$ cat src/rtl/types_pkg.sv
// Shared types and constants for the command serializer: the byte type,
// the status code reported on a response timeout, and the FSM state encoding.
package types_pkg;

    typedef logic [7:0] byte_t;

    localparam byte_t RESP_TIMEOUT_CODE = 8'hFF;

    typedef enum logic [2:0] {
        IDLE         = 3'd0,
        SEND_OP      = 3'd1,
        SEND_PAYLOAD = 3'd2,
        WAIT_RESP    = 3'd3,
        REPORT       = 3'd4
    } cmd_ser_state_t;

endpackage

$ cat src/rtl/command_serializer.sv
// Accepts one command (opcode + up to MAX_PAYLOAD_BYTES payload bytes), streams it
// out byte by byte, then optionally waits for a single response byte and reports it.
//
// Handshakes: every *_valid/*_ready pair transfers on a rising edge where both are
// high; a source keeps valid and data stable until that transfer happens.
module command_serializer
    import types_pkg::*;
#(
    parameter int MAX_PAYLOAD_BYTES = 48,
    parameter int TIMEOUT_CYCLES    = 1024,
    localparam int LEN_W            = $clog2(MAX_PAYLOAD_BYTES + 1)
) (
    input  logic                           clk,
    input  logic                           rst,

    input  logic                           cmd_s_valid,
    output logic                           cmd_s_ready,
    input  byte_t                          cmd_s_opcode,
    input  logic [MAX_PAYLOAD_BYTES*8-1:0] cmd_s_payload,
    input  logic [LEN_W-1:0]               cmd_s_length,
    input  logic                           cmd_s_noresp,

    output logic                           tx_m_valid,
    input  logic                           tx_m_ready,
    output byte_t                          tx_m_data,

    input  logic                           rx_s_valid,
    output logic                           rx_s_ready,
    input  byte_t                          rx_s_data,

    output logic                           status_m_valid,
    input  logic                           status_m_ready,
    output logic [7:0]                     status_m_data,
    output logic                           status_m_timeout,

    output logic                           busy,
    output cmd_ser_state_t                 dbg_state
);

    localparam int CNT_W = $clog2(TIMEOUT_CYCLES + 1);
    localparam logic [CNT_W-1:0] CNT_LAST = CNT_W'(TIMEOUT_CYCLES - 1);
    localparam logic [LEN_W-1:0] MAX_LEN  = LEN_W'(MAX_PAYLOAD_BYTES);

    cmd_ser_state_t   state_q, state_d;
    byte_t            opcode_q, opcode_d;
    byte_t            payload_q [MAX_PAYLOAD_BYTES];
    byte_t            payload_d [MAX_PAYLOAD_BYTES];
    logic [LEN_W-1:0] len_q, len_d;
    logic             noresp_q, noresp_d;
    logic [LEN_W-1:0] idx_q, idx_d;
    logic [CNT_W-1:0] cnt_q, cnt_d;
    byte_t            st_data_q, st_data_d;
    logic             st_timeout_q, st_timeout_d;

    logic           cmd_fire;
    logic           tx_fire;
    logic           rx_fire;
    cmd_ser_state_t post_send_state;

    // Every output is forced inactive while rst is high, including the cycle in
    // which reset is first sampled, so an abandoned frame never leaks a byte.
    assign cmd_s_ready      = !rst && (state_q == IDLE);
    assign tx_m_valid       = !rst && ((state_q == SEND_OP) || (state_q == SEND_PAYLOAD));
    assign rx_s_ready       = !rst && (state_q != REPORT);
    assign status_m_valid   = !rst && (state_q == REPORT);
    assign status_m_data    = rst ? 8'h00 : st_data_q;
    assign status_m_timeout = !rst && st_timeout_q;
    assign busy             = !rst && (state_q != IDLE);
    assign dbg_state        = state_q;

    assign cmd_fire = cmd_s_valid && cmd_s_ready;
    assign tx_fire  = tx_m_valid && tx_m_ready;
    assign rx_fire  = rx_s_valid && rx_s_ready;

    assign post_send_state = noresp_q ? IDLE : WAIT_RESP;

    always_comb begin
        tx_m_data = 8'h00;
        if (!rst) begin
            if (state_q == SEND_OP) begin
                tx_m_data = opcode_q;
            end else if (state_q == SEND_PAYLOAD) begin
                tx_m_data = payload_q[idx_q];
            end
        end
    end

    always_comb begin
        state_d      = state_q;
        opcode_d     = opcode_q;
        payload_d    = payload_q;
        len_d        = len_q;
        noresp_d     = noresp_q;
        idx_d        = idx_q;
        cnt_d        = cnt_q;
        st_data_d    = st_data_q;
        st_timeout_d = st_timeout_q;

        case (state_q)
            IDLE: begin
                if (cmd_fire) begin
                    opcode_d = cmd_s_opcode;
                    for (int i = 0; i < MAX_PAYLOAD_BYTES; i++) begin
                        payload_d[i] = cmd_s_payload[8*i +: 8];
                    end
                    len_d    = (cmd_s_length > MAX_LEN) ? MAX_LEN : cmd_s_length;
                    noresp_d = cmd_s_noresp;
                    idx_d    = '0;
                    cnt_d    = '0;
                    state_d  = SEND_OP;
                end
            end

            SEND_OP: begin
                if (tx_fire) begin
                    state_d = (len_q != '0) ? SEND_PAYLOAD : post_send_state;
                end
            end

            SEND_PAYLOAD: begin
                if (tx_fire) begin
                    if (idx_q == len_q - LEN_W'(1)) begin
                        state_d = post_send_state;
                    end else begin
                        idx_d = idx_q + LEN_W'(1);
                    end
                end
            end

            WAIT_RESP: begin
                // A response arriving on the last counted cycle beats the timeout.
                if (rx_fire) begin
                    st_data_d    = rx_s_data;
                    st_timeout_d = 1'b0;
                    state_d      = REPORT;
                end else if (cnt_q == CNT_LAST) begin
                    st_data_d    = RESP_TIMEOUT_CODE;
                    st_timeout_d = 1'b1;
                    state_d      = REPORT;
                end else begin
                    cnt_d = cnt_q + CNT_W'(1);
                end
            end

            REPORT: begin
                if (status_m_ready) begin
                    state_d = IDLE;
                end
            end

            default: begin
                state_d = IDLE;
            end
        endcase
    end

    always_ff @(posedge clk) begin
        if (rst) begin
            state_q      <= IDLE;
            opcode_q     <= '0;
            payload_q    <= '{default: '0};
            len_q        <= '0;
            noresp_q     <= 1'b0;
            idx_q        <= '0;
            cnt_q        <= '0;
            st_data_q    <= '0;
            st_timeout_q <= 1'b0;
        end else begin
            state_q      <= state_d;
            opcode_q     <= opcode_d;
            payload_q    <= payload_d;
            len_q        <= len_d;
            noresp_q     <= noresp_d;
            idx_q        <= idx_d;
            cnt_q        <= cnt_d;
            st_data_q    <= st_data_d;
            st_timeout_q <= st_timeout_d;
        end
    end

endmodule

$ cat config.mk
export PLATFORM = asap7
export DESIGN_NAME = command_serializer
export DESIGN_NICKNAME = d
export VERILOG_FILES = /design/src/rtl/types_pkg.sv /design/src/rtl/command_serializer.sv
export SDC_FILE = /design/constraint.sdc
export NUM_CORES = 1
export LEC_CHECK = 0
export BUFFER_PORTS_ARGS = -buffer_cell BUFx4_ASAP7_75t_R
export CELL_PAD_IN_SITES_DETAIL_PLACEMENT = 0
export CELL_PAD_IN_SITES_GLOBAL_PLACEMENT = 2
export CORE_UTILIZATION = 33
export CORNER = TC
export DETAILED_ROUTE_END_ITERATION = 10
export GPL_TIMING_DRIVEN = 0
export PLACE_DENSITY_LB_ADDON = 0.15
export SLEW_MARGIN = 30
export SYNTH_ARGS = -nofsm -noshare
export SYNTH_HDL_FRONTEND = slang
export SYNTH_SLANG_ARGS = --single-unit
$ cat constraint.sdc
# times in ps, capacitances in fF
create_clock -name clk -period 340 [get_ports clk]
set_clock_uncertainty 15 [all_clocks]
set_input_delay 68 -clock clk [delete_from_list [all_inputs] [get_ports clk]]
set_output_delay 68 -clock clk [all_outputs]
set_load 10 [all_outputs]
=== After elaboration in Yosys (flattened, before gate mapping) ===
Cells that the tools add are included.

* Register bits: 428
* Bits of input ports: 413
* Word-level logic and storage cells: 130

* Bitwise operators: 1
* Add/subtract/negate cells: 3
* Eq/ne operators: 16
* $lt $le $gt $ge: 2
* Multiplexer cells: 30
* Reductions and logical operators: 22

{| class="wikitable"
|+ Operators by type and width
! kind !! number
|-
| $mux 8 || 8
|-
| $bmux 8 s6 || 1
|-
| $mux 11 || 3
|-
| $mux 6 || 4
|-
| $pmux 11 s2 || 1
|-
| $mux 3 || 7
|-
| $pmux 3 s5 || 1
|-
| $ne 2x2->1 const B || 7
|-
| $pmux 6 s2 || 1
|-
| $add 11x1->11 const B || 1
|-
| $eq 11x10->1 const B || 1
|-
| $logic_and 1x1->1 || 9
|-
| $reduce_and 4->1 || 2
|-
| $ge 7x7->1 const B || 1
|-
| $not 6->7 || 1
|-
| $add 6x1->6 const B || 1
|-
| $eq 3x2->1 const B || 2
|-
| $eq 6x6->1 || 1
|-
| $gt 6x6->1 const B || 1
|-
| $ne 3x3->1 const B || 2
|-
| $reduce_and 6->1 || 1
|-
| $reduce_bool 2->1 || 3
|-
| $reduce_bool 6->1 || 1
|-
| $sub 6x1->6 const B || 1
|-
| 10 further kinds || 13
|}

=== Depth between registers and ports, before layout ===
Gate-level depths: netlist (run 1).

* Depth after elaboration: 7
* Gate-level depth with buffers: 10

=== Least setup slack after synthesis (run 1) ===
OpenSTA, ideal clock, no wires.

* Path type: register to output
* From: register idx_q[0]
* To: output port tx_m_data[0]
* Data arrival time: 326.1 ps
* Path slack: -69.1 ps
* Buffers on the path: 4
* Cell stages (with the launch flop): 10
* Data required time: 257.0 ps
* Path through: DFFHQNx1 -> BUFx3 -> BUFx3 -> BUFx2 -> BUFx3 -> OA211x2 -> AO21x1 -> OA211x2 -> OA21x2 -> AO221x1

* Longest elaborated chain between the ends: 7

{| class="wikitable"
|+ RTL lines
! what !! line !! text
|-
| from (decl) || command_serializer.sv:50 || <nowiki>logic [LEN_W-1:0] idx_q, idx_d;</nowiki>
|-
| from (signal assigned) || command_serializer.sv:174 || <nowiki>idx_q <= idx_d;</nowiki>
|-
| $not 6->7 (implied by the code) || command_serializer.sv:83 || <nowiki>tx_m_data = payload_q[idx_q];</nowiki>
|-
| $bmux 8 s6 || command_serializer.sv:83 ||
|-
| $mux 8 (implied by the code) (2 in a row) || command_serializer.sv:83 ||
|-
| $mux 8 || command_serializer.sv:82 || <nowiki>end else if (state_q == SEND_PAYLOAD) begin</nowiki>
|-
| $mux 8 || command_serializer.sv:80 || <nowiki>if (state_q == SEND_OP) begin</nowiki>
|-
| $mux 8 || command_serializer.sv:79 || <nowiki>if (!rst) begin</nowiki>
|-
| to (decl) || command_serializer.sv:25 || <nowiki>output byte_t tx_m_data,</nowiki>
|}

No other way between the ends. The select of a mux whose other input is x is not followed.

=== Worst setup path in the final report (run 1) ===
* From: register idx_q[2]
* To: output port tx_m_data[4]

The elaborated chain is that of the path after synthesis.

==> reports/results.ini, run 1 <==
[status]
violations=setup timing
outcome=finished, violations left

[timing]
worst-slew-pin-transition_ps=130
setup_viol=19
period_needed_ps=541
rsz0062_at_grt=true
fmax_mhz=1850
relSlewSlack=0.594
finalMaxSlewViolations=0
finalHoldViolCount=0
finalCritPeriodShare=1.59
setup_tns_ps=-1722
setup_ws_ps=-201

[setup_path]
crit_path_start_kind=flip-flop
path_buf_inv=2
crit_path_frequent_cell=BUFx6f
worst-path-max-fanout=10
critPathSlowestCell=DFFHQNx2
crit_family=compound AO/OA/AOI/OAI gates
slowest_delay_ps=78
path_cells=AND2x4, BUFx6f, OA211x2, AO21x1, AO221x1, OAI21x1, AO22x2, AO221x2, BUFx6f
worstSetupPathType=flip-flop to primary output
critPathCaptureType=primary output
cp_data_arrival_time_ps=458
worstPathRequired_ps=257

[flow_run]
cap_violations=0

[clock_network]
htree_num_levels=1
cts_root_buf=BUFx8
clk_latency_ps=103
cts_buffer_depth=3
tritoncts=done
cts.sinks=428
cts.clk_slew.worst_paths_ps=20
cts_made_buffers=26

[yosys]
yosys.area.top_type_share=0.413
synthCells=2255
synth-main-ff-cell=DFFHQNx1
synthTopCellsByArea=DFFHQNx1 41%, OA21x2 14%, OAI21x1 13%
synth_async_sr_flop_share=0
avgSynthCellArea_um2=0.134
seq_area_frac_synth=0.413
ys_ff_latch=428
yosys.area.top_type=DFFHQNx1
synth.cell_area_um2=302
synthTopCellsByCount=428 x DFFHQNx1, 402 x OA21x2, 344 x OAI21x1, 203 x AO21x1, 198 x BUFx2
yosys.cell_count.top_type=DFFHQNx1
synth_cell_types=38
ys.warnings.count=1
synth_nets=2668

[die]
initial_core_util=0.334
core_area_um2=905
num_rows=111
dieArea_um2=1040
die_y_um=32.3
ios=438
die_width_um=32.3

[finish]
multiInputGateArea_um2=158
final_cell_count_no_fill=3829
utilization=0.481
drive_gt1_frac=0.632
area_growth_pct=44.1
seq_area_um2=125
finalNetCount=3944
fill_cells=4804
n_antenna_cell=0

[place]
port_buffers=436
placed_cells=2969
dp_hpwl_um=8560
gp_congestion=0.589

[route]
wl_per_cell_um=2.94
postRouteAntennaNets=0
via_per_inst=7.21
routed_wl_um=11300
firstDrtPassIters=4
vias=27600
drt_iter0_drc=457
drc_errors=0

[grt]
grt_use_total=0.125
grt_pass1_wl_um=15600
grt_pass1_vias=25100
overflow=0
grt_start_max_net_pins=23

[power_and_ir_drop]
ir_drop_mv=6.14
power_leakage_nw=440
powerDensity_nw_per_um2=14700

[worst_hold_path]
hp-class=primary input to flip-flop

==> logic make-up (layout without fill, tap and decap cells) <==
family,after synthesis,count (layout),synth area share
AO/OA/AOI/OAI,1140,1140,0.406
XOR/XNOR,8,8,0.00425
buffers and inverters,313,1609,0.0685
flip-flops,428,428,0.413
AND/OR/NAND/NOR,366,366,0.109
==> state kept, by name, summed over array words and instances, names as in the netlist <==
signal	count
st_data_q	8
len_q	6
cnt_q	11
opcode_q	8
dbg_state	3
noresp_q	1
st_timeout_q	1
payload_q	384
idx_q	6
==> routing by layer <==
| layer | wire length, µm | up-vias | part of all wire | global-route usage |
|---|---|---|---|---|
| M1 | - | 10500 | - | - |
| M2 | 4610 | 15300 | 0.41 | 0.296 |
| M3 | 5510 | 1486 | 0.49 | 0.261 |
| M4 | 752 | 283 | 0.067 | 0.0216 |
| M5 | 389 | 2 | 0.035 | 0.0261 |
| M6 | 0 | 0 | 0 | 0 |
| M7 | 0 | - | 0 | 0 |
==> power breakdown <==
group / internal, mW / leakage (nW) / switching, mW
clock: 0.682 / 17.7 / 0.574
combinational: 1.47 / 325 / 1.06
sequential: 2.30 / 97.0 / 0.326
==> cell type report <==
cell class	count	share of cell area
flip-flops and latches	428	0.287
plain buffers	214	0.0525
clock inverters	9	0.00174
repair buffers	1250	0.243
multi-input cells	1514	0.363
well taps	278	0.0186
clock buffers	39	0.0248
inverters	97	0.0103
==> worst min-delay path: cells and delay by family <==
family	cells	cell delay, ps
buf+inv	2	40
compound gates	1	24
==> what timing repair did <==
item	4_1_cts	5_1_grt
hold buffers	608	173
gates cloned	3	2
gates resized for setup	194	65
pin swaps	10	16
endpoints found under the hold margin	397	96
endpoints found under the setup margin	428	358
setup buffers	16	14
==> placed cells by master (no fill, tap or decap), types with 5 or more instances in the layout <==
master      n
BUFx3      86
OA211x2   124
AND2x2    102
DFFHQNx1  426
XNOR2x2     6
BUFx2     860
BUFx4f     33
OR4x1      14
OR3x1      51
BUFx16f    24
AO221x2     9
OAI21x1   344
AND2x4      9
AO22x1     22
AO221x1    17
AO22x2      5
BUFx4     423
BUFx6f     47
NAND2x1    68
OA21x2    402
BUFx12f    18
AO32x1      5
NOR2x1     33
AND3x1     25
INVx3       7
BUFx10      7
INVx1      89
OR2x2      43
AO21x1    203
==> stage by stage <==
stage | instance area (µm²) | total power, mW | hold WS [ps] | worst slack (ps)
after floorplan | 304 | 4.45 | 49.6 | -42.4
after global placement | 357 | 4.90 | 50.8 | -141
after detailed placement | 357 | 4.92 | 51.3 | -142
after CTS | 419 | 6.34 | -20.2 | -199
after global routing | 436 | 6.58 | 0.300 | -212
final | 436 | 6.41 | 3.85 | -201
==> final timing paths <==
kind                                    startpoint              to  slack, ps  cells past startpoint
worst min-delay path            cmd_s_payload[120]  payload_q[256]          4                      3
worst max register to register            idx_q[0]        idx_q[2]         -7                     10
worst min register to register      payload_q[201]  payload_q[201]         50                      2
worst max-delay path                      idx_q[2]    tx_m_data[4]       -201                      9
No activity file was read; power rests on OpenSTA's default activity.
==> inputs of run 2 (changes only) <==
--- a/config.mk
+++ b/config.mk
@@ -11,7 +11,6 @@
 export CORE_UTILIZATION = 33
 export CORNER = TC
 export DETAILED_ROUTE_END_ITERATION = 10
-export GPL_TIMING_DRIVEN = 0
 export PLACE_DENSITY_LB_ADDON = 0.15
 export SLEW_MARGIN = 30
 export SYNTH_ARGS = -nofsm -noshare
==> run 2 against run 1 <==
Against the previous run:
- the run still ends with setup timing unresolved
- count of clock-buffer cells in the layout is 3 higher
- fmax is 0.35% lower
- wire length is 12% lower
- via count is 0.69% higher
- worst hold slack better by 3.7 ps
- cell area is 8.7% higher
- die area stayed put
- power is 9.3% higher
- critical endpoint is now tx_m_data[1]
==> reports/results.ini, run 2 (same netlist as run 1, synthesis figures left out) <==
[setup_path]
cp_data_arrival_time_ps=460
slowest_delay_ps=77
r2r-end=payload_q[227]
reg2regPathDepth=13
worstPathRequired_ps=257
critPathLaunch=idx_q[0]
worst-path-max-fanout=7
path_buf_inv=3
critPathSlowestCell=DFFHQNx3
crit_path_frequent_cell=BUFx6f
crit_family=compound AO/OA/AOI/OAI gates
rrSetupSlack_ps=-28
path_cells=BUFx6f, BUFx12f, OR2x2, OA211x2, AO21x1, AO221x1, OAI21x1, AO22x2, AO221x2, BUFx6f
crit_path_start_kind=flip-flop
critPathCaptureType=primary output
r2r-start=dbg_state[1]
worstSetupPathType=flip-flop to primary output

[grt]
grt_start_max_net_pins=89
grt_use_total=0.108
grt_pass1_wl_um=14200
grt_pass1_vias=25400
overflow=0

[power_and_ir_drop]
switching_share=0.292
ir_drop_mv=4.91
powerDensity_nw_per_um2=14800
power_leakage_nw=519
pwr-share-clk=0.171
power_frac_seq=0.368
cellInternalPower_mw=4.95
power_frac_comb=0.460
p_switching_mw=2.05

[finish]
area_growth_pct=56.7
final_cell_count_no_fill=4096
finalNetCount=4213
reg_top3=payload_q (384), cnt_q (11)
layout_commonest_cell=BUFx2
final_cell_mix=791 x BUFx2, 426 x DFFHQNx1, 423 x BUFx4
n_antenna_cell=0
largest-register=payload_q
largest_reg_flops=384
drive_gt1_frac=0.657
fin_area_um2=473

[worst_hold_path]
min_to=st_data_q[2]
holdPathStages=3
worst_hold_startpoint=rx_s_data[2]
hp-class=primary input to flip-flop

[timing]
setup_ws_ps=-203
setup_viol=288
relSlewSlack=0.0935
worst-slew-pin-transition_ps=290
holdWs_ps=7.52
setup_tns_ps=-4393
finalHoldViolCount=0
fmax_mhz=1840
rsz0062_at_grt=true
finalMaxSlewViolations=0
finalCritPeriodShare=1.60
period_needed_ps=543

[clock_network]
cts.clk_slew.worst_paths_ps=20
cts_root_buf=BUFx8
htree_num_levels=1
cts.sinks=428
tritoncts=done
cts_made_buffers=26
clk_latency_ps=101
cts_buffer_depth=3

[place]
port_buffers=437
placed_cells=3173
dp_hpwl_um=7080
gp_congestion=0.569
place_area_um2=381
place_ws_ps=-122

[route]
routed_wl_um=9960
drt_iter0_drc=458
vias=27800
via_per_inst=6.78
wl_m4_um=730
m3_length_um=4800
drc_errors=0
postRouteAntennaNets=0
m2_length_um=4110
wl_per_cell_um=2.43
firstDrtPassIters=4

[die]
num_rows=111
initial_core_util=0.334
dieArea_um2=1040
core_area_um2=905
die_width_um=32.3
die_y_um=32.3
ios=438

[flow_run]
cap_violations=0

[status]
outcome=finished, violations left
violations=setup timing

-- run 2: what timing repair did --
action,4_1_cts,5_1_grt
pin swaps,9,23
endpoints found under the setup margin,21,269
endpoints found under the hold margin,402,76
gates resized for setup,70,220
hold buffers,648,139
gates cloned,3,45
setup buffers,16,29
-- run 2: power by group through the flow --
| stage | Combinational, mW | Clock [mW] | Sequential [mW] |
|---|---|---|---|
| CTS | 2.90 | 1.21 | 2.58 |
| global placement | 2.67 | 0 | 2.64 |
| detailed placement | 2.69 | 0 | 2.64 |
| finish | 3.22 | 1.20 | 2.58 |
| global route | 3.36 | 1.26 | 2.60 |
| floorplan | 1.83 | 0 | 2.62 |
-- run 2: worst max path at each step --
stage | to | slack, ps | depth (start not counted)
after global routing | tx_m_data[1] | -221 | 10
final | tx_m_data[1] | -203 | 10
after floorplan | tx_m_data[0] | -42 | 9
after global placement | tx_m_data[4] | -121 | 9
after CTS | tx_m_data[2] | -217 | 10
after detailed placement | tx_m_data[6] | -122 | 10
-- run 2: through the flow --
step                total power [mW]  utilization
floorplan                       4.45            -
global placement                5.31        0.422
detailed placement              5.33        0.422
CTS                             6.70        0.491
global route                    7.22        0.523
finish                          7.00        0.523
-- run 2: layout make-up --
cell class / instances / area [µm²]
Multi-Input combinational cell: 1515 / 158
Sequential cell: 428 / 125
Inverter: 97 / 4.40
Tap cell: 278 / 8.11
Clock buffer: 42 / 10.5
Fill cell: 4692 / 431
Timing Repair Buffer: 1732 / 167
Clock inverter: 4 / 0.379
-- run 2: per-layer routing --
layer / part of all wire / vias up / track usage
M3: 0.48 / 1313 / 0.220
M4: 0.073 / 273 / 0.0259
M1: - / 11000 / -
M6: 0 / 0 / 0
M2: 0.41 / 15200 / 0.254
M5: 0.033 / 0 / 0.0227
M7: 0 / - / 0
-- run 2: worst reg2reg max path, stage by stage (launching register included) --
cell	delay [ps]
DFFHQNx1	58
BUFx3	25
BUFx6f	17
AND3x4	28
AND2x4	22
BUFx6f	17
NAND2x2	16
BUFx6f	23
BUFx12f	17
BUFx12f	29
BUFx12f	19
BUFx12f	34
OAI21x1	9
OA21x2	28
==> inputs of run 3 (changes only) <==
--- a/config.mk
+++ b/config.mk
@@ -6,6 +6,7 @@
 export NUM_CORES = 1
 export LEC_CHECK = 0
 export BUFFER_PORTS_ARGS = -buffer_cell BUFx4_ASAP7_75t_R
+export CAP_MARGIN = 20
 export CELL_PAD_IN_SITES_DETAIL_PLACEMENT = 0
 export CELL_PAD_IN_SITES_GLOBAL_PLACEMENT = 2
 export CORE_UTILIZATION = 33
==> constraint.sdc (replaced) <==
# times in ps, capacitances in fF
create_clock -name clk -period 460 [get_ports clk]
set_clock_uncertainty 15 [all_clocks]
set_input_delay 92 -clock clk [delete_from_list [all_inputs] [get_ports clk]]
set_output_delay 92 -clock clk [all_outputs]
set_load 10 [all_outputs]
==> run 3 against run 2 <==
Against the previous run:
- wire length down 7.0%
- count of clock-buffer cells in the layout down 7
- first-iteration DRC count up 23%
- the flow still finishes with violations (setup timing)
- sequential share of layout area up 6.4 points
- cell area down 19%
- power down 36%
- critical endpoint is now tx_m_data[0]
- highest routed layer unchanged
- non-clock buffer count down 989
==> reports/results.ini, run 3 (same netlist as run 1, synthesis figures left out) <==
[status]
outcome=finished, violations left
violations=setup timing

[setup_path]
rrSetupSlack_ps=60
worstPathRequired_ps=353
reg2regPathDepth=11
cp_data_arrival_time_ps=462
critPathCaptureType=primary output
crit_path_frequent_cell=OA211x2
r2r-start=idx_q[0]
r2r-end=idx_q[2]
slowest_delay_ps=76
critPathSlowestCell=DFFHQNx2
worst-path-max-fanout=35
path_buf_inv=2
path_cells=BUFx3, OA211x2, OR3x1, OA211x2, OA21x2, AO221x1, BUFx6f
worstSetupPathType=flip-flop to primary output
crit_family=compound AO/OA/AOI/OAI gates
crit_path_start_kind=flip-flop

[power_and_ir_drop]
pwr-share-clk=0.205
switching_share=0.302
power_frac_seq=0.430
power_frac_comb=0.364
power_leakage_nw=382
powerDensity_nw_per_um2=11800
p_switching_mw=1.36
ir_drop_mv=3.47
cellInternalPower_mw=3.15
total_power_mw=4.51

[timing]
relSlewSlack=0.328
period_needed_ps=569
finalCritPeriodShare=1.24
finalHoldViolCount=0
fmax_mhz=1760
finalMaxSlewViolations=0
setup_ws_ps=-109
rsz0062_at_grt=true
setup_viol=8
worst-slew-pin-transition_ps=215

[clock_network]
cts_root_buf=BUFx8
cts.sinks=428
cts_buffer_depth=3
cts.clk_slew.worst_paths_ps=19
htree_num_levels=1
cts_made_buffers=26
clk_latency_ps=102
tritoncts=done

[grt]
grtUsagem2=0.243
grt_pass1_wl_um=13300
grt-busiest-layer=M2
grt_start_max_net_pins=89
grt_pass1_vias=21600
m4_usage=0.0246
grt_use_total=0.103
overflow=0
use_m3=0.212

[finish]
area_growth_pct=26.1
fill_cells=4495
largest-register=payload_q
largest_reg_flops=384
utilization=0.421
finalNetCount=3223
layout_commonest_cell=BUFx4
final_cell_mix=430 x BUFx4, 426 x DFFHQNx1, 402 x OA21x2
n_antenna_cell=0
reg_top3=payload_q (384), cnt_q (11)
drive_gt1_frac=0.532
final_cell_count_no_fill=3108

[place]
gp_congestion=0.564
placed_cells=2849
port_buffers=437
dp_hpwl_um=6780

[route]
wl_per_cell_um=2.98
via_per_inst=7.54
vias=23400
postRouteAntennaNets=0
routed_wl_um=9260
drc_errors=0
firstDrtPassIters=4
drt_iter0_drc=564

[worst_hold_path]
holdPathStages=2
worst_hold_startpoint=cmd_s_payload[268]
hp-class=primary input to flip-flop
min_to=payload_q[116]

[die]
die_width_um=32.3
num_rows=111
dieArea_um2=1040
initial_core_util=0.334
die_y_um=32.3
core_area_um2=905
ios=438

[flow_run]
cap_violations=0

## run 3: layer usage
layer	up-vias	wire, µm
M1	9065	-
M2	13100	3830
M3	1037	4490
M4	280	594
M5	0	350
M6	0	0
M7	-	0
## run 3: worst max-delay path by stage
stage / start / depth (start not counted) / slack (ps) / end
after floorplan: idx_q[0] / 9 / 27 / tx_m_data[0]
after global placement: idx_q[0] / 9 / -19 / tx_m_data[3]
after detailed placement: idx_q[0] / 10 / -21 / tx_m_data[5]
after CTS: idx_q[0] / 11 / -112 / tx_m_data[2]
after global routing: idx_q[0] / 10 / -127 / tx_m_data[0]
final: idx_q[2] / 7 / -109 / tx_m_data[0]
## run 3: what timing repair did
action                                  4_1_cts  5_1_grt
pin swaps                                    12        9
endpoints found under the hold margin       148       51
gates resized for setup                      64        9
endpoints found under the setup margin        8        9
setup buffers                                 2        0
hold buffers                                148       51
gates cloned                                  8        2
## run 3: area by class of cell
type	instances	area, µm²	area share
sequential	428	125	0.328
clock buffer	35	10.4	0.0274
multi-input combinational	1514	157	0.412
timing repair buffer	743	74.5	0.196
clock inverter	13	1.60	0.00421
inverter	97	4.46	0.0117
tap	278	8.11	0.0213
## run 3: power groups by stage
stage	Combinational, mW	Sequential (mW)	Clock (mW)
finish	1.64	1.94	0.926
global placement	1.58	1.99	0
global route	1.72	1.96	0.972
CTS	1.64	1.95	0.942
detailed placement	1.59	1.99	0
floorplan	1.35	1.94	0
## run 3: per-stage QoR
| stage | instance area, µm² | hold WS [ps] | TNS, ps | worst slack [ps] |
|---|---|---|---|---|
| after global routing | 381 | -0.0771 | -1008 | -127 |
| final | 381 | 6.49 | -845 | -109 |
| after global placement | 350 | 50.7 | -115 | -19.2 |
| after detailed placement | 350 | 51.2 | -132 | -20.8 |
| after CTS | 377 | 0.00543 | -888 | -112 |
| after floorplan | 302 | 49.6 | 0 | 26.9 |
